--- src/rtl/mat_pkg.sv ---
// Shared widths and arbiter state encoding for the matrix read path.
package mat_pkg;

    localparam int DIM_WIDTH  = 3;
    localparam int DATA_WIDTH = 8;

    typedef enum logic [1:0] {
        S_IDLE    = 2'd0,
        S_GRANT   = 2'd1,
        S_RELEASE = 2'd2
    } arb_state_e;

    // Width of an index into n items; never narrower than one bit.
    function automatic int idx_width(input int n);
        return (n > 1) ? $clog2(n) : 1;
    endfunction

endpackage

--- src/rtl/rr_pick.sv ---
// Round-robin picker: first requesting index after last_i, wrapping.
module rr_pick #(
    parameter int NUM_REQ = 3,
    parameter int IDX_W   = 2
) (
    input  logic [NUM_REQ-1:0] req_i,
    input  logic [IDX_W-1:0]   last_i,
    output logic               found_o,
    output logic [IDX_W-1:0]   idx_o
);

    int cand;

    // Scan starting one past the previous winner so it gets lowest priority.
    always_comb begin
        found_o = 1'b0;
        idx_o   = '0;
        cand    = 0;
        for (int k = 1; k <= NUM_REQ; k++) begin
            cand = (int'(last_i) + k) % NUM_REQ;
            if (!found_o && req_i[cand]) begin
                found_o = 1'b1;
                idx_o   = IDX_W'(cand);
            end
        end
    end

endmodule

--- src/rtl/mat_rd_arbiter.sv ---
// Round-robin arbiter granting several requesters single-element reads
// from shared matrix storage, with a per-access timeout and abort.
module mat_rd_arbiter #(
    parameter int NUM_REQ    = 3,
    parameter int DIM_WIDTH  = mat_pkg::DIM_WIDTH,
    parameter int DATA_WIDTH = mat_pkg::DATA_WIDTH,
    parameter int TIMEOUT    = 15,
    localparam int GID_W     = mat_pkg::idx_width(NUM_REQ)
) (
    input  logic                           clk,
    input  logic                           rst,
    input  logic [NUM_REQ-1:0]             req_rd_en,
    input  logic [NUM_REQ-1:0]             req_slot,
    input  logic [NUM_REQ*DIM_WIDTH-1:0]   req_row,
    input  logic [NUM_REQ*DIM_WIDTH-1:0]   req_col,
    output logic [DATA_WIDTH-1:0]          req_elem,
    output logic [NUM_REQ-1:0]             req_elem_valid,
    output logic [NUM_REQ-1:0]             req_timeout,
    output logic                           mem_rd_en,
    output logic                           mem_slot_idx,
    output logic [DIM_WIDTH-1:0]           mem_row_idx,
    output logic [DIM_WIDTH-1:0]           mem_col_idx,
    input  logic [DATA_WIDTH-1:0]          mem_rd_elem,
    input  logic                           mem_rd_elem_valid,
    output logic                           busy,
    output logic [GID_W-1:0]               grant_id
);

    import mat_pkg::*;

    localparam int CNT_W = $clog2(TIMEOUT + 1);

    arb_state_e             state_q;
    logic [GID_W-1:0]       grant_id_q;
    logic [GID_W-1:0]       last_grant_q;
    logic [CNT_W-1:0]       cnt_q;
    logic                   mem_rd_en_q;
    logic                   mem_slot_q;
    logic [DIM_WIDTH-1:0]   mem_row_q;
    logic [DIM_WIDTH-1:0]   mem_col_q;
    logic [DATA_WIDTH-1:0]  elem_q;
    logic [NUM_REQ-1:0]     elem_vld_q;
    logic [NUM_REQ-1:0]     tmo_q;

    logic                   pick_found;
    logic [GID_W-1:0]       pick_idx;
    logic [NUM_REQ-1:0]     grant_onehot;
    logic                   req_held;

    rr_pick #(
        .NUM_REQ (NUM_REQ),
        .IDX_W   (GID_W)
    ) u_rr_pick (
        .req_i   (req_rd_en),
        .last_i  (last_grant_q),
        .found_o (pick_found),
        .idx_o   (pick_idx)
    );

    assign grant_onehot = NUM_REQ'(1) << grant_id_q;
    // The granted requester still wants the access (or has not yet let go).
    assign req_held     = |(req_rd_en & grant_onehot);

    // Arbitration FSM; every output is a register so the memory sees clean edges.
    always_ff @(posedge clk) begin
        if (rst) begin
            state_q      <= S_IDLE;
            grant_id_q   <= '0;
            last_grant_q <= GID_W'(NUM_REQ - 1);
            cnt_q        <= '0;
            mem_rd_en_q  <= 1'b0;
            mem_slot_q   <= 1'b0;
            mem_row_q    <= '0;
            mem_col_q    <= '0;
            elem_q       <= '0;
            elem_vld_q   <= '0;
            tmo_q        <= '0;
        end else begin
            elem_vld_q <= '0;
            tmo_q      <= '0;
            case (state_q)
                S_IDLE: begin
                    if (pick_found) begin
                        grant_id_q  <= pick_idx;
                        mem_slot_q  <= req_slot[pick_idx];
                        mem_row_q   <= req_row[pick_idx*DIM_WIDTH +: DIM_WIDTH];
                        mem_col_q   <= req_col[pick_idx*DIM_WIDTH +: DIM_WIDTH];
                        mem_rd_en_q <= 1'b1;
                        cnt_q       <= '0;
                        state_q     <= S_GRANT;
                    end
                end
                S_GRANT: begin
                    if (!req_held) begin
                        // Requester gave up: drop silently, fairness pointer untouched.
                        mem_rd_en_q <= 1'b0;
                        state_q     <= S_IDLE;
                    end else if (mem_rd_elem_valid) begin
                        // Data beats the timeout when both land on the same cycle.
                        elem_q       <= mem_rd_elem;
                        elem_vld_q   <= grant_onehot;
                        last_grant_q <= grant_id_q;
                        mem_rd_en_q  <= 1'b0;
                        state_q      <= S_RELEASE;
                    end else if (cnt_q == CNT_W'(TIMEOUT - 1)) begin
                        tmo_q        <= grant_onehot;
                        last_grant_q <= grant_id_q;
                        mem_rd_en_q  <= 1'b0;
                        state_q      <= S_RELEASE;
                    end else begin
                        cnt_q <= cnt_q + CNT_W'(1);
                    end
                end
                S_RELEASE: begin
                    if (!req_held) begin
                        state_q <= S_IDLE;
                    end
                end
                default: begin
                    state_q <= S_IDLE;
                end
            endcase
        end
    end

    assign req_elem       = elem_q;
    assign req_elem_valid = elem_vld_q;
    assign req_timeout    = tmo_q;
    assign mem_rd_en      = mem_rd_en_q;
    assign mem_slot_idx   = mem_slot_q;
    assign mem_row_idx    = mem_row_q;
    assign mem_col_idx    = mem_col_q;
    assign grant_id       = grant_id_q;
    assign busy           = (state_q != S_IDLE);

endmodule

--- config.mk ---
export PLATFORM = ihp-sg13g2
export DESIGN_NAME = mat_rd_arbiter
export DESIGN_NICKNAME = d
export VERILOG_FILES = /design/src/rtl/mat_pkg.sv /design/src/rtl/rr_pick.sv /design/src/rtl/mat_rd_arbiter.sv
export SDC_FILE = /design/constraint.sdc
export NUM_CORES = 1
export LEC_CHECK = 0
export BUFFER_PORTS_ARGS = -buffer_cell sg13g2_buf_2
export CAP_MARGIN = 25
export CORE_MARGIN = 20
export CORE_UTILIZATION = 49
export CTS_BUF_LIST = sg13g2_buf_8
export DETAILED_ROUTE_END_ITERATION = 16
export PLACE_DENSITY = 0.82
export SLEW_MARGIN = 30
export SYNTH_ARGS = -nofsm -noshare
export SYNTH_HDL_FRONTEND = slang
export SYNTH_SLANG_ARGS = --single-unit
--- constraint.sdc ---
create_clock -name clk -period 1.15 [get_ports clk]
set_clock_uncertainty 0.2 [all_clocks]
set_input_delay 0.0575 -clock clk [delete_from_list [all_inputs] [get_ports clk]]
set_output_delay 0.0575 -clock clk [all_outputs]
set_load 0.1 [all_outputs]
# Word level (Yosys, flattened, before mapping)
# Index checks and enable logic that the tools add are counted.
# op_classes
n_addsub,4
multipliers,1
div,3
magnitude_cmp,4
n_eq_ne,9
shifts,3
muxes,35
bitwise_logic,5
n_reduce_logical,17
# op_table
cell,n
"< comparator 32 x 4 -> 1 bit, second input constant",3
"remainder unit 32 x 3 -> 32 bit, second input constant",3
2-to-1 mux 2 bit,10
indexed part select 9 x 5 -> 3 bit,2
2-to-1 mux 4 bit,4
2-to-1 mux 1 bit,14
AND reduction 3 bit,4
"inequality test 2 bit, second input constant",5
binary-select mux 1 bit (select 2 bit),4
case mux 4 bit (2 select lines),1
"adder 2 x 2 -> 3 bit, second input constant",2
case mux 2 bit (3 select lines),1
nonzero test 2 bit,3
AND reduction 5 bit,1
OR reduction 5 bit,1
"adder 4 x 1 -> 4 bit, second input constant",1
"== test 4 bit, second input constant",1
"multiplier 2 x 2 -> 4 bit, second input constant",1
"inequality test 4 bit, second input constant",1
inverter 1 bit,4
OR reduction 4 bit,1
"adder 2 x 1 -> 3 bit, second input constant",1
bitwise AND 3 bit,1
"< comparator 2 x 3 -> 1 bit, second input constant",1
other kinds (9),11
# totals
ff_bits,32
in_bits,35

# Logic depth before layout (Yosys ltp)
# Gate-level depths: netlist of the first run.
# logic_depth
word_depth,14
depth_mapped,7

# By module
# From an unflattened synthesis of the first run, not the netlist that was laid out.
# hier_totals
hier_cells,171
hier_area_um2,2928.4
# by_module_without_submodules
mod,instances,cells_per_inst,area_each_um2,seq_area_each_um2
mat_rd_arbiter,1,161,2834.0,1567.6
rr_pick,1,10,94.3,0.0

# Worst setup path before layout of the first run
# Ideal clock, no wire load.
# synth_path
path_kind,reg2reg
startpoint,"register grant_id_q[0], in the netlist grant_id[0]"
endpoint,"register elem_q[0], in the netlist req_elem[0]"
setup_ps,122
arrival_ps,1219
required_time_ps,828
slack_ps,-390
stages_incl_launch_ff,6
synth_period_minus_slack_ps,1540
cell_sequence,dfrbpq_1 mux2_1 mux2_1 and3_1 buf_4 mux2_1
# synth_between
elab_chain_cells,4
# synth_lines
item,line,text
"start, declared",mat_rd_arbiter.sv:34,logic [GID_W-1:0] grant_id_q;
"start signal, assigned",mat_rd_arbiter.sv:84,grant_id_q <= pick_idx;
left shift 1 x 2 -> 3 bit,mat_rd_arbiter.sv:60,assign grant_onehot = NUM_REQ'(1) << grant_id_q;
bitwise AND 3 bit,mat_rd_arbiter.sv:62,assign req_held = |(req_rd_en & grant_onehot);
OR reduction 3 bit,mat_rd_arbiter.sv:62,
AND reduction 3 bit (no source line),-,
"end signal, assigned",mat_rd_arbiter.sv:100,elem_q <= mem_rd_elem;
"end, declared",mat_rd_arbiter.sv:41,logic [DATA_WIDTH-1:0] elem_q;
# Every way passes these cells.
# A chain may end at the register's enable or synchronous reset.

# Worst setup path in the final report of the first run
# layout_path
startpoint,"register grant_id_q[0], in the netlist grant_id[0]"
endpoint,"register elem_vld_q[2], in the netlist req_elem_valid[2]"
# layout_between
elab_chain_cells,5
# layout_lines
item,line,text
left shift 1 x 2 -> 3 bit *,mat_rd_arbiter.sv:60,
bitwise AND 3 bit,mat_rd_arbiter.sv:62,
OR reduction 3 bit,mat_rd_arbiter.sv:62,
inverter 1 bit (no source line),-,
OR reduction 4 bit (no source line),-,
"end signal, assigned",mat_rd_arbiter.sv:101,elem_vld_q <= grant_onehot;
"end, declared",mat_rd_arbiter.sv:42,logic [NUM_REQ-1:0] elem_vld_q;
# Mark *: on every way between the ends. The rest lies on a longest branch, timed or not.

==> metrics, run 1 <==
IO Count=60; drt via density=approximately 5.5; Cell Area, Synth=between 3000 and 4000 um^2; core area=6744 um^2; Hold WC Path Type=in2reg; Clock Latency Late Sink=approximately 170 ps; Max-Cap Viols=0; Critical Path Max Stage Delay=roughly 190 ps; share of cells above drive strength 1=0.2698; cell area power density=606.9 nW/um^2; Max-slew headroom=0.8846; largest net degree at the start of global routing=9; starting DRC count in detailed routing=170; # Taps=0; pins over their fanout limit=0; clk buf depth=2; Total GRT Usage=0.07331; Ys Warns=1; setup slack at placement=-31.06 ps; Worst VDD drop=between 6000 and 7000 uV; Critical Path RT=about 1000 ps; worst flop-to-flop path endpoint=req_elem_valid[2]$_SDFF_PP0_; most frequent cells in the layout=buf_2, tiehi, buf_1, nor2b_1; Leakage=~140 nW; status=finished with violations; Tcrit/Tclk final=1.081; die span in y=approximately 130 um; Num CTS Buffers=9; final net count=408; Yosys cell types=29; Largest delay share family, worst path=multiplexers; post-synthesis sequential area ratio=0.4413; r2r setup slk=-90 ps; Initial Util=0.5268; Final Hold Fails=0; Routability Congestion=just over 0.5; overall power=3.150 mW; most common cell after layout, fill and taps aside=buf_2; Wirelength per Cell=roughly 22 um; CP endpoint=req_elem_valid[2]$_SDFF_PP0_; ANT nets after route=0; vias post-DR=just over 2000; CP max stage cell=dfrbpq_2; # clock sinks=32; Buffers & Inverters on Critical Path=2; Inserted Diodes=0; worst slew pin tran=about 290 ps; Top cell by count, worst path=mux2_1; H-tree depth=3; HPWL after DPL=slightly below 6 mm; clock root cell=buf_8; Critical Path Fanout Max=8; flops & latches, synth=32; Fin Setup TNS=-1115 ps; first-pass GRT wire length=12.75 mm; startpoint types=flip-flop; failing checks=setup timing; growth of design area from synthesis to finish=46.12%; RSZ-0062 raised after global routing=yes; TritonCTS clock tree=done; first-pass iteration count of the detailed router=4; min cycle time layout=1243 ps; Worst-path clk slew=30 ps; vias in the first global route=2036; start of the worst register-to-register path=grant_id[0]$_SDFFE_PP0P_; instance count on the critical path=6; worst setup path category=reg2reg; Post-Synthesis Cells=between 200 and 250; die width=125.2 um; f_max=~800 MHz; DRT Wirelength=between 8 and 9 mm; Final Max Tran Viols=0; WHS Path Cells=5; CP Capture Type=flip-flop; Die Area=15660 um^2; Critical Path AT=~1100 ps; worst-path cell chain=mux2_1 -> mux2_1 -> buf_8 -> nand3_1 -> buf_1 -> nor3_2; grt ovf=0; synthesized area per cell=between 15 and 20 um^2; # setup viols final=24; initial antenna violation count=0; drc violations=0; setup ws final=-92.77 ps; row count=21; # port buffers=between 50 and 60; Setup crit start=grant_id[0]$_SDFFE_PP0P_; Reg2Reg Depth=6
-- cell families after synthesis --
logic type / synth area share
flops: 0.4413
compound gates: 0.1169
buf+inv: 0.09245
mux: 0.07662
other cells: 0.002043
simple gates: 0.2707
-- Yosys cell counts, drive strengths merged --
library cell  number  area (um^2)
a21o               1        12.70
a21oi             13        117.9
a221oi             8        116.1
a22oi              8        86.79
and2               8        72.58
and3              10        127.0
buf               18        219.5
dfrbpq            32         1568
inv               20        108.9
mux2              15        272.2
nand2              3        21.77
nand2b             5        45.36
nand3              5        45.36
nand3b             1        12.70
nand4              2        21.77
nor2               9        65.32
nor2b             31        284.9
nor3              10        97.98
nor4               9        97.98
o21ai              9        81.65
or2                6        56.25
or3                1        12.70
tiehi              1        7.258
-- metrics by stage --
stage | cell area (um^2) | hold WS (ps) | instances | util
after floorplan | 3803 | -23.45 | 256 | -
after global placement | 4420 | 81.64 | 332 | 0.6554
after detailed placement | 4420 | 91.97 | 332 | 0.6554
after CTS | 5051 | 2.119 | 371 | 0.7490
after global routing | 5191 | 21.76 | 378 | 0.7697
final | 5191 | 1.392 | 378 | 0.7697
-- metal layers --
layer | GRT usage | wire length, um | vias to the layer above
Metal1 | - | - | 1066
Metal2 | 0.2046 | 4773 | 905
Metal3 | 0.1007 | 3207 | 100
Metal4 | 0.001500 | 511 | 0
Metal5 | 0 | 0 | -
-- cell type report --
type	count	area, um^2
inverter	20	108.9
timing repair buffer	124	1286
clock inverter	7	38.10
clock buffer	9	212.3
tie	32	232.2
fill	264	1553
sequential	32	1577
multi-input combinational	154	1736
-- power breakdown --
group / internal, mW / switching (mW) / total (mW)
sequential: 1.58 / 0.0197 / 1.60
clock: 0.591 / 0.320 / 0.911
combinational: 0.250 / 0.389 / 0.639
-- state kept, by name (all words and copies together), names as in the netlist --
register	cells
state_q	2
grant_id	2
mem_rd_en	1
req_timeout	3
mem_row_idx	3
last_grant_q	2
mem_slot_idx	1
req_elem	8
req_elem_valid	3
cnt_q	4
mem_col_idx	3
-- how the worst min path moves through the flow --
stage / slack [ps] / to / from
finish: 1 / mem_row_idx[1]$_SDFFE_PP0P_ / req_row[1]
CTS: 2 / mem_row_idx[1]$_SDFFE_PP0P_ / req_row[1]
global placement: 80 / grant_id[1]$_SDFFE_PP0P_ / req_rd_en[2]
global route: 20 / grant_id[0]$_SDFFE_PP0P_ / rst
detailed placement: 90 / grant_id[1]$_SDFFE_PP0P_ / req_rd_en[2]
floorplan: -20 / req_elem_valid[1]$_SDFF_PP0_ / mem_rd_elem_valid
-- worst register-to-register path, stage by stage, from the launching register on --
cell and delay [ps]:
dfrbpq_2 190, mux2_1 150, mux2_1 140, buf_8 100
nand3_1 120, buf_1 110, nor3_2 80
-- timing repair --
| item | CTS | global route |
|---|---|---|
| setup endpoints to repair | 18 | 27 |
| pin swaps | 1 | 12 |
| hold endpoints to repair | 18 | 0 |
| resized for setup | 6 | 16 |
| hold buffers | 20 | 0 |
| setup buffers | 3 | 8 |
Power figures use the tool's default switching activity.
==> run 2: changes to the inputs <==
--- a/config.mk
+++ b/config.mk
@@ -7,11 +7,15 @@
 export LEC_CHECK = 0
 export BUFFER_PORTS_ARGS = -buffer_cell sg13g2_buf_2
 export CAP_MARGIN = 25
+export CELL_PAD_IN_SITES_DETAIL_PLACEMENT = 0
+export CELL_PAD_IN_SITES_GLOBAL_PLACEMENT = 2
+export CORE_ASPECT_RATIO = 2
 export CORE_MARGIN = 20
-export CORE_UTILIZATION = 49
+export CORE_UTILIZATION = 31
 export CTS_BUF_LIST = sg13g2_buf_8
 export DETAILED_ROUTE_END_ITERATION = 16
 export PLACE_DENSITY = 0.82
+export SETUP_SLACK_MARGIN = 0.5
 export SLEW_MARGIN = 30
 export SYNTH_ARGS = -nofsm -noshare
 export SYNTH_HDL_FRONTEND = slang
==> run 2 against run 1 <==
The flow finishes with violations (hold timing, setup timing). Sequential power rose by 2%. Wire length rose by 6.8%. Final area rose by 15%. Non-clock buffer count fell by 6. Cell count fell by 2.4%. Count of clock-buffer cells in the layout did not move. Clock power barely moved. Sequential share of layout area fell by 3.3 points. Worst hold slack got worse by 59 ps. Total power rose by 6.5%.
==> metrics, run 2 (synthesis gave the netlist of run 1 again) <==
Final Hold Fails=17; WHS Endpoint=req_elem_valid[0]$_SDFF_PP0_; Final Util=0.5383; CP Capture Type=flip-flop; # port buffers=59; final hold slack=-57.44 ps; growth of design area from synthesis to finish=68.33%; FF/Latch Area=~1600 um^2; setup ws final=-32.62 ps; clock root cell=buf_8; drc violations=0; die span in y=191.4 um; setup slack at placement=-52.83 ps; worst-path cell chain=mux2_1 -> mux2_2 -> buf_8 -> buf_1 -> nand3_1 -> buf_2 -> nor2_1; first-pass iteration count of the detailed router=4; startpoint types=flip-flop; clk buf depth=2; CP max stage cell=dfrbpq_2; Clock Latency Late Sink=around 170 ps; Fin Setup TNS=-295.7 ps; Cells after DPL=342; pins over their fanout limit=0; Critical Path Fanout Max=6; Hold Startpoint=mem_rd_elem_valid; vias in the first global route=between 1500 and 2000; worst setup path category=reg2reg; Die Area=22140 um^2; f_max=roughly 850 MHz; max FFs per register=8; core area=roughly 11000 um^2; initial antenna violation count=0; H-tree depth=3; Hold WC Path Type=in2reg; final net count=approximately 400; Num CTS Buffers=9; Leakage=roughly 380 nW; # Taps=0; Reg2Reg Depth=7; DRT Wirelength=9.070 mm; vias post-DR=2008; share of cells above drive strength 1=0.3713; Multi-input gate area=1706 um^2; failing checks=hold timing, setup timing; start of the worst register-to-register path=grant_id[0]$_SDFFE_PP0P_; r2r setup slk=-30 ps; IO Count=60; Tcrit/Tclk final=1.028; most frequent cells in the layout=buf_2, tiehi, buf_1, nor2b_1, dfrbpq_2; Fillers=around 620; WHS Path Cells=3; Max-Cap Viols=0; # setup viols final=22; Critical Path AT=slightly above 1000 ps; TritonCTS clock tree=done; Initial Util=0.3198; min cycle time layout=roughly 1200 ps; Worst-path clk slew=about 30 ps; die width=115.7 um; wire length on Metal4=between 300 and 400 um; Max-slew headroom=0.9242; grt ovf=0; Critical Path RT=1000 ps; Total GRT Usage=0.06057; worst slew pin tran=about 190 ps; worst flop-to-flop path endpoint=req_timeout[2]$_SDFF_PP0_; row count=39; ANT nets after route=0; Inserted Diodes=0; Metal2 WL=around 5.3 mm; Metal3 wire length=roughly 3.4 mm; Wirelength per Cell=roughly 25 um; cell area power density=between 500 and 600 nW/um^2; Critical Path Max Stage Delay=between 150 and 200 ps; starting DRC count in detailed routing=about 140; # clock sinks=32; largest net degree at the start of global routing=9; drt via density=~5.4; most common cell after layout, fill and taps aside=buf_2; RSZ-0062 raised after global routing=yes; Routability Congestion=approximately 0.54; Worst VDD drop=~8400 uV; first-pass GRT wire length=around 14 mm; Final Max Tran Viols=0; final cell count without fillers=roughly 370; status=finished with violations; HPWL after DPL=7.068 mm
[run 2: stage by stage]
step           total power, mW  area [um^2]
6_report                 3.356         5980
5_1_grt                  3.472         5980
4_1_cts                  3.351         5859
3_5_place_dp             2.202         4576
3_3_place_gp             2.198         4576
2_1_floorplan            2.042         3850
[run 2: repair_timing]
item | 4_1_cts | 5_1_grt
pin swaps | 8 | 4
endpoints found under the hold margin | 17 | 13
setup buffers | 11 | 3
gates resized for setup | 91 | 15
endpoints found under the setup margin | 57 | 57
[run 2: power breakdown]
group / internal [mW] / switching [mW] / total [mW]
registers: 1.59 / 0.0445 / 1.64
logic: 0.411 / 0.393 / 0.804
clock network: 0.583 / 0.331 / 0.914
total: 2.59 / 0.768 / 3.36
[run 2: metal layers]
| metal | GRT usage | part of all wire |
|---|---|---|
| Metal4 | 0 | 0.041 |
| Metal2 | 0.1787 | 0.58 |
| Metal5 | 0 | 0.0011 |
| Metal3 | 0.07829 | 0.37 |
[run 2: worst max path at each step]
stage	start	endpoint	slack, ps	cells after the start
final	grant_id[0]$_SDFFE_PP0P_	req_timeout[2]$_SDFF_PP0_	-30	7
after global routing	grant_id[0]$_SDFFE_PP0P_	req_elem_valid[2]$_SDFF_PP0_	-130	6
after CTS	grant_id[0]$_SDFFE_PP0P_	req_elem_valid[2]$_SDFF_PP0_	-30	6
after detailed placement	grant_id[0]$_SDFFE_PP0P_	req_elem_valid[2]$_SDFF_PP0_	-50	5
after global placement	grant_id[0]$_SDFFE_PP0P_	req_elem_valid[0]$_SDFF_PP0_	-30	5
after floorplan	grant_id[0]$_SDFFE_PP0P_	last_grant_q[0]$_SDFFE_PP0P_	-170	5
[run 2: worst max-delay path: cells and delay by family (launching register included)]
kind,cells,cell delay [ps]
buffers and inverters,3,260
flip-flops,1,190
multiplexers,2,260
AND/OR/NAND/NOR,2,150
[run 2: area by class of cell]
class | instances | area share
multi-input combinational | 154 | 0.2852
clock buffer | 9 | 0.03550
sequential | 32 | 0.2703
clock inverter | 4 | 0.003641
tie | 32 | 0.03883
inverter | 20 | 0.01851
timing repair buffer | 118 | 0.3480
==> run 3: changes to the inputs <==
==> constraint.sdc (replaced) <==
create_clock -name clk -period 1.15 [get_ports clk]
set_clock_uncertainty 0.2 [all_clocks]
set_input_delay 0.1725 -clock clk [delete_from_list [all_inputs] [get_ports clk]]
set_output_delay 0.1725 -clock clk [all_outputs]
set_load 0.1 [all_outputs]
==> run 3 against run 2 <==
Final area is 1.6% higher. The flow finishes with violations (setup timing). Global-route usage is 0.10 points lower. Non-clock buffer count is 10 higher. Critical endpoint is now last_grant_q[0]$_SDFFE_PP0P_. Critical path depth is 2 lower. Clock power hardly changed. Fmax is 0.42% lower. Count of clock-buffer cells in the layout stayed put. Cell count is 3.0% higher. Total power is 0.19% higher. First-iteration DRC count is 37% lower. Worst setup slack worse by 5.0 ps.
==> metrics, run 3 (synthesis gave the netlist of run 1 again) <==
HPWL after DPL=approximately 7 mm; pins over their fanout limit=0; Final Hold Fails=0; Total GRT Usage=0.05955; cell area power density=between 500 and 600 nW/um^2; # clock sinks=32; most common cell after layout, fill and taps aside=buf_2; Max-slew headroom=0.9254; most frequent cells in the layout=buf_2, buf_1, tiehi, nor2b_1, dfrbpq_2; core area=roughly 11000 um^2; Critical Path Fanout Max=7; failing checks=setup timing; Worst VDD drop=approximately 7400 uV; share of cells above drive strength 1=0.3711; fin area=6078 um^2; Fillers=slightly above 600; Metal3 wire length=around 3.2 mm; worst setup path category=reg2reg; final net count=412; Top cell by count, worst path=mux2_1; clock root cell=buf_8; final cell count without fillers=380; Wirelength per Cell=23.98 um; vias post-DR=1959; status=finished with violations; FF/Latch Area=1618 um^2; CTS Hold Bufs=0; row count=39; largest net degree at the start of global routing=9; overall power=approximately 3.4 mW; instance count on the critical path=5; Die Area=roughly 22000 um^2; DRT Wirelength=about 9.1 mm; RSZ-0062 raised after global routing=yes; Routability Congestion=approximately 0.53; setup ws final=-37.62 ps; CP Capture Type=flip-flop; # Taps=0; clk buf depth=2; Worst-path clk slew=~30 ps; worst slew pin tran=between 150 and 200 ps; first-pass iteration count of the detailed router=4; Critical Path RT=1000 ps; drc violations=0; drt via density=roughly 5.2; Inserted Diodes=0; Max-Cap Viols=0; first-pass GRT wire length=13.86 mm; die span in y=roughly 190 um; Initial Util=0.3198; Cells after DPL=342; Final Max Tran Viols=0; Clock Latency Late Sink=roughly 170 ps; Num CTS Buffers=9; min cycle time layout=~1200 ps; startpoint types=flip-flop; growth of design area from synthesis to finish=71.09%; CP max stage cell=dfrbpq_2; Tcrit/Tclk final=1.033; H-tree depth=3; ANT nets after route=0; Largest delay share family, worst path=multiplexers; Metal2 WL=5.652 mm; die width=roughly 120 um; TritonCTS clock tree=done; worst-path cell chain=mux2_1 -> mux2_2 -> buf_2 -> nand3_1 -> mux2_1; WHS Path Cells=3; Critical Path Max Stage Delay=roughly 190 ps; Fin Setup TNS=-432.3 ps; Post-DP Area=between 4000 and 5000 um^2; setup slack at placement=-138.7 ps; starting DRC count in detailed routing=90; vias in the first global route=roughly 2000; Buffers & Inverters on Critical Path=1; # port buffers=between 50 and 60; Critical Path AT=~1000 ps; initial antenna violation count=0; Multi-input gate area=between 1500 and 2000 um^2; IO Count=60; f_max=between 800 and 900 MHz; max FFs per register=8; Hold WC Path Type=in2reg; grt ovf=0; wire length on Metal4=231 um; Leakage=approximately 380 nW; # setup viols final=18; Reg2Reg Depth=5
==> run 3: area by class of cell <==
type | count | area share
inverter | 20 | 0.01791
multi-input combinational | 154 | 0.2842
clock buffer | 9 | 0.03493
clock inverter | 5 | 0.004478
tie | 32 | 0.03821
timing repair buffer | 128 | 0.3540
sequential | 32 | 0.2663
==> run 3: path summary, 6_finish.rpt <==
kind	startpoint	to	slack, ps
max reg2reg	grant_id[0]$_SDFFE_PP0P_	last_grant_q[0]$_SDFFE_PP0P_	-40
min reg2reg	state_q[0]$_SDFFE_PP0P_	state_q[1]$_SDFFE_PP0P_	140
max	grant_id[0]$_SDFFE_PP0P_	last_grant_q[0]$_SDFFE_PP0P_	-40
min	mem_rd_elem[7]	req_elem[7]$_SDFFE_PP0P_	60
==> run 3: report_power, final <==
group | internal [mW] | switching (mW)
registers | 1.59 | 0.0439
clock network | 0.586 | 0.329
logic | 0.415 | 0.395
==> run 3: routing by layer <==
| layer | vias up | part of all wire | GRT usage |
|---|---|---|---|
| Metal1 | 1078 | - | - |
| Metal2 | 849 | 0.62 | 0.1772 |
| Metal3 | 32 | 0.35 | 0.07480 |
| Metal4 | 0 | 0.025 | 0.001535 |
| Metal5 | - | 0 | 0 |
==> run 3: tightest hold or removal path: stages <==
cell and delay (ps):
buf_2 60, nor2b_1 70, mux2_1 100
==> run 3: metrics by stage <==
stage / utilization / hold slack (ps)
6_report: 0.5471 / 61.55
2_1_floorplan: - / 91.57
4_1_cts: 0.5313 / 52.42
3_3_place_gp: 0.4134 / 103.7
5_1_grt: 0.5471 / 62.54
3_5_place_dp: 0.4134 / 99.92
==> run 3: what timing repair did <==
| action | in CTS | in global routing |
|---|---|---|
| gates cloned | 0 | 0 |
| pin swaps | 12 | 6 |
| resized for setup | 93 | 10 |
| setup buffers | 10 | 14 |
| endpoints found under the setup margin | 57 | 57 |
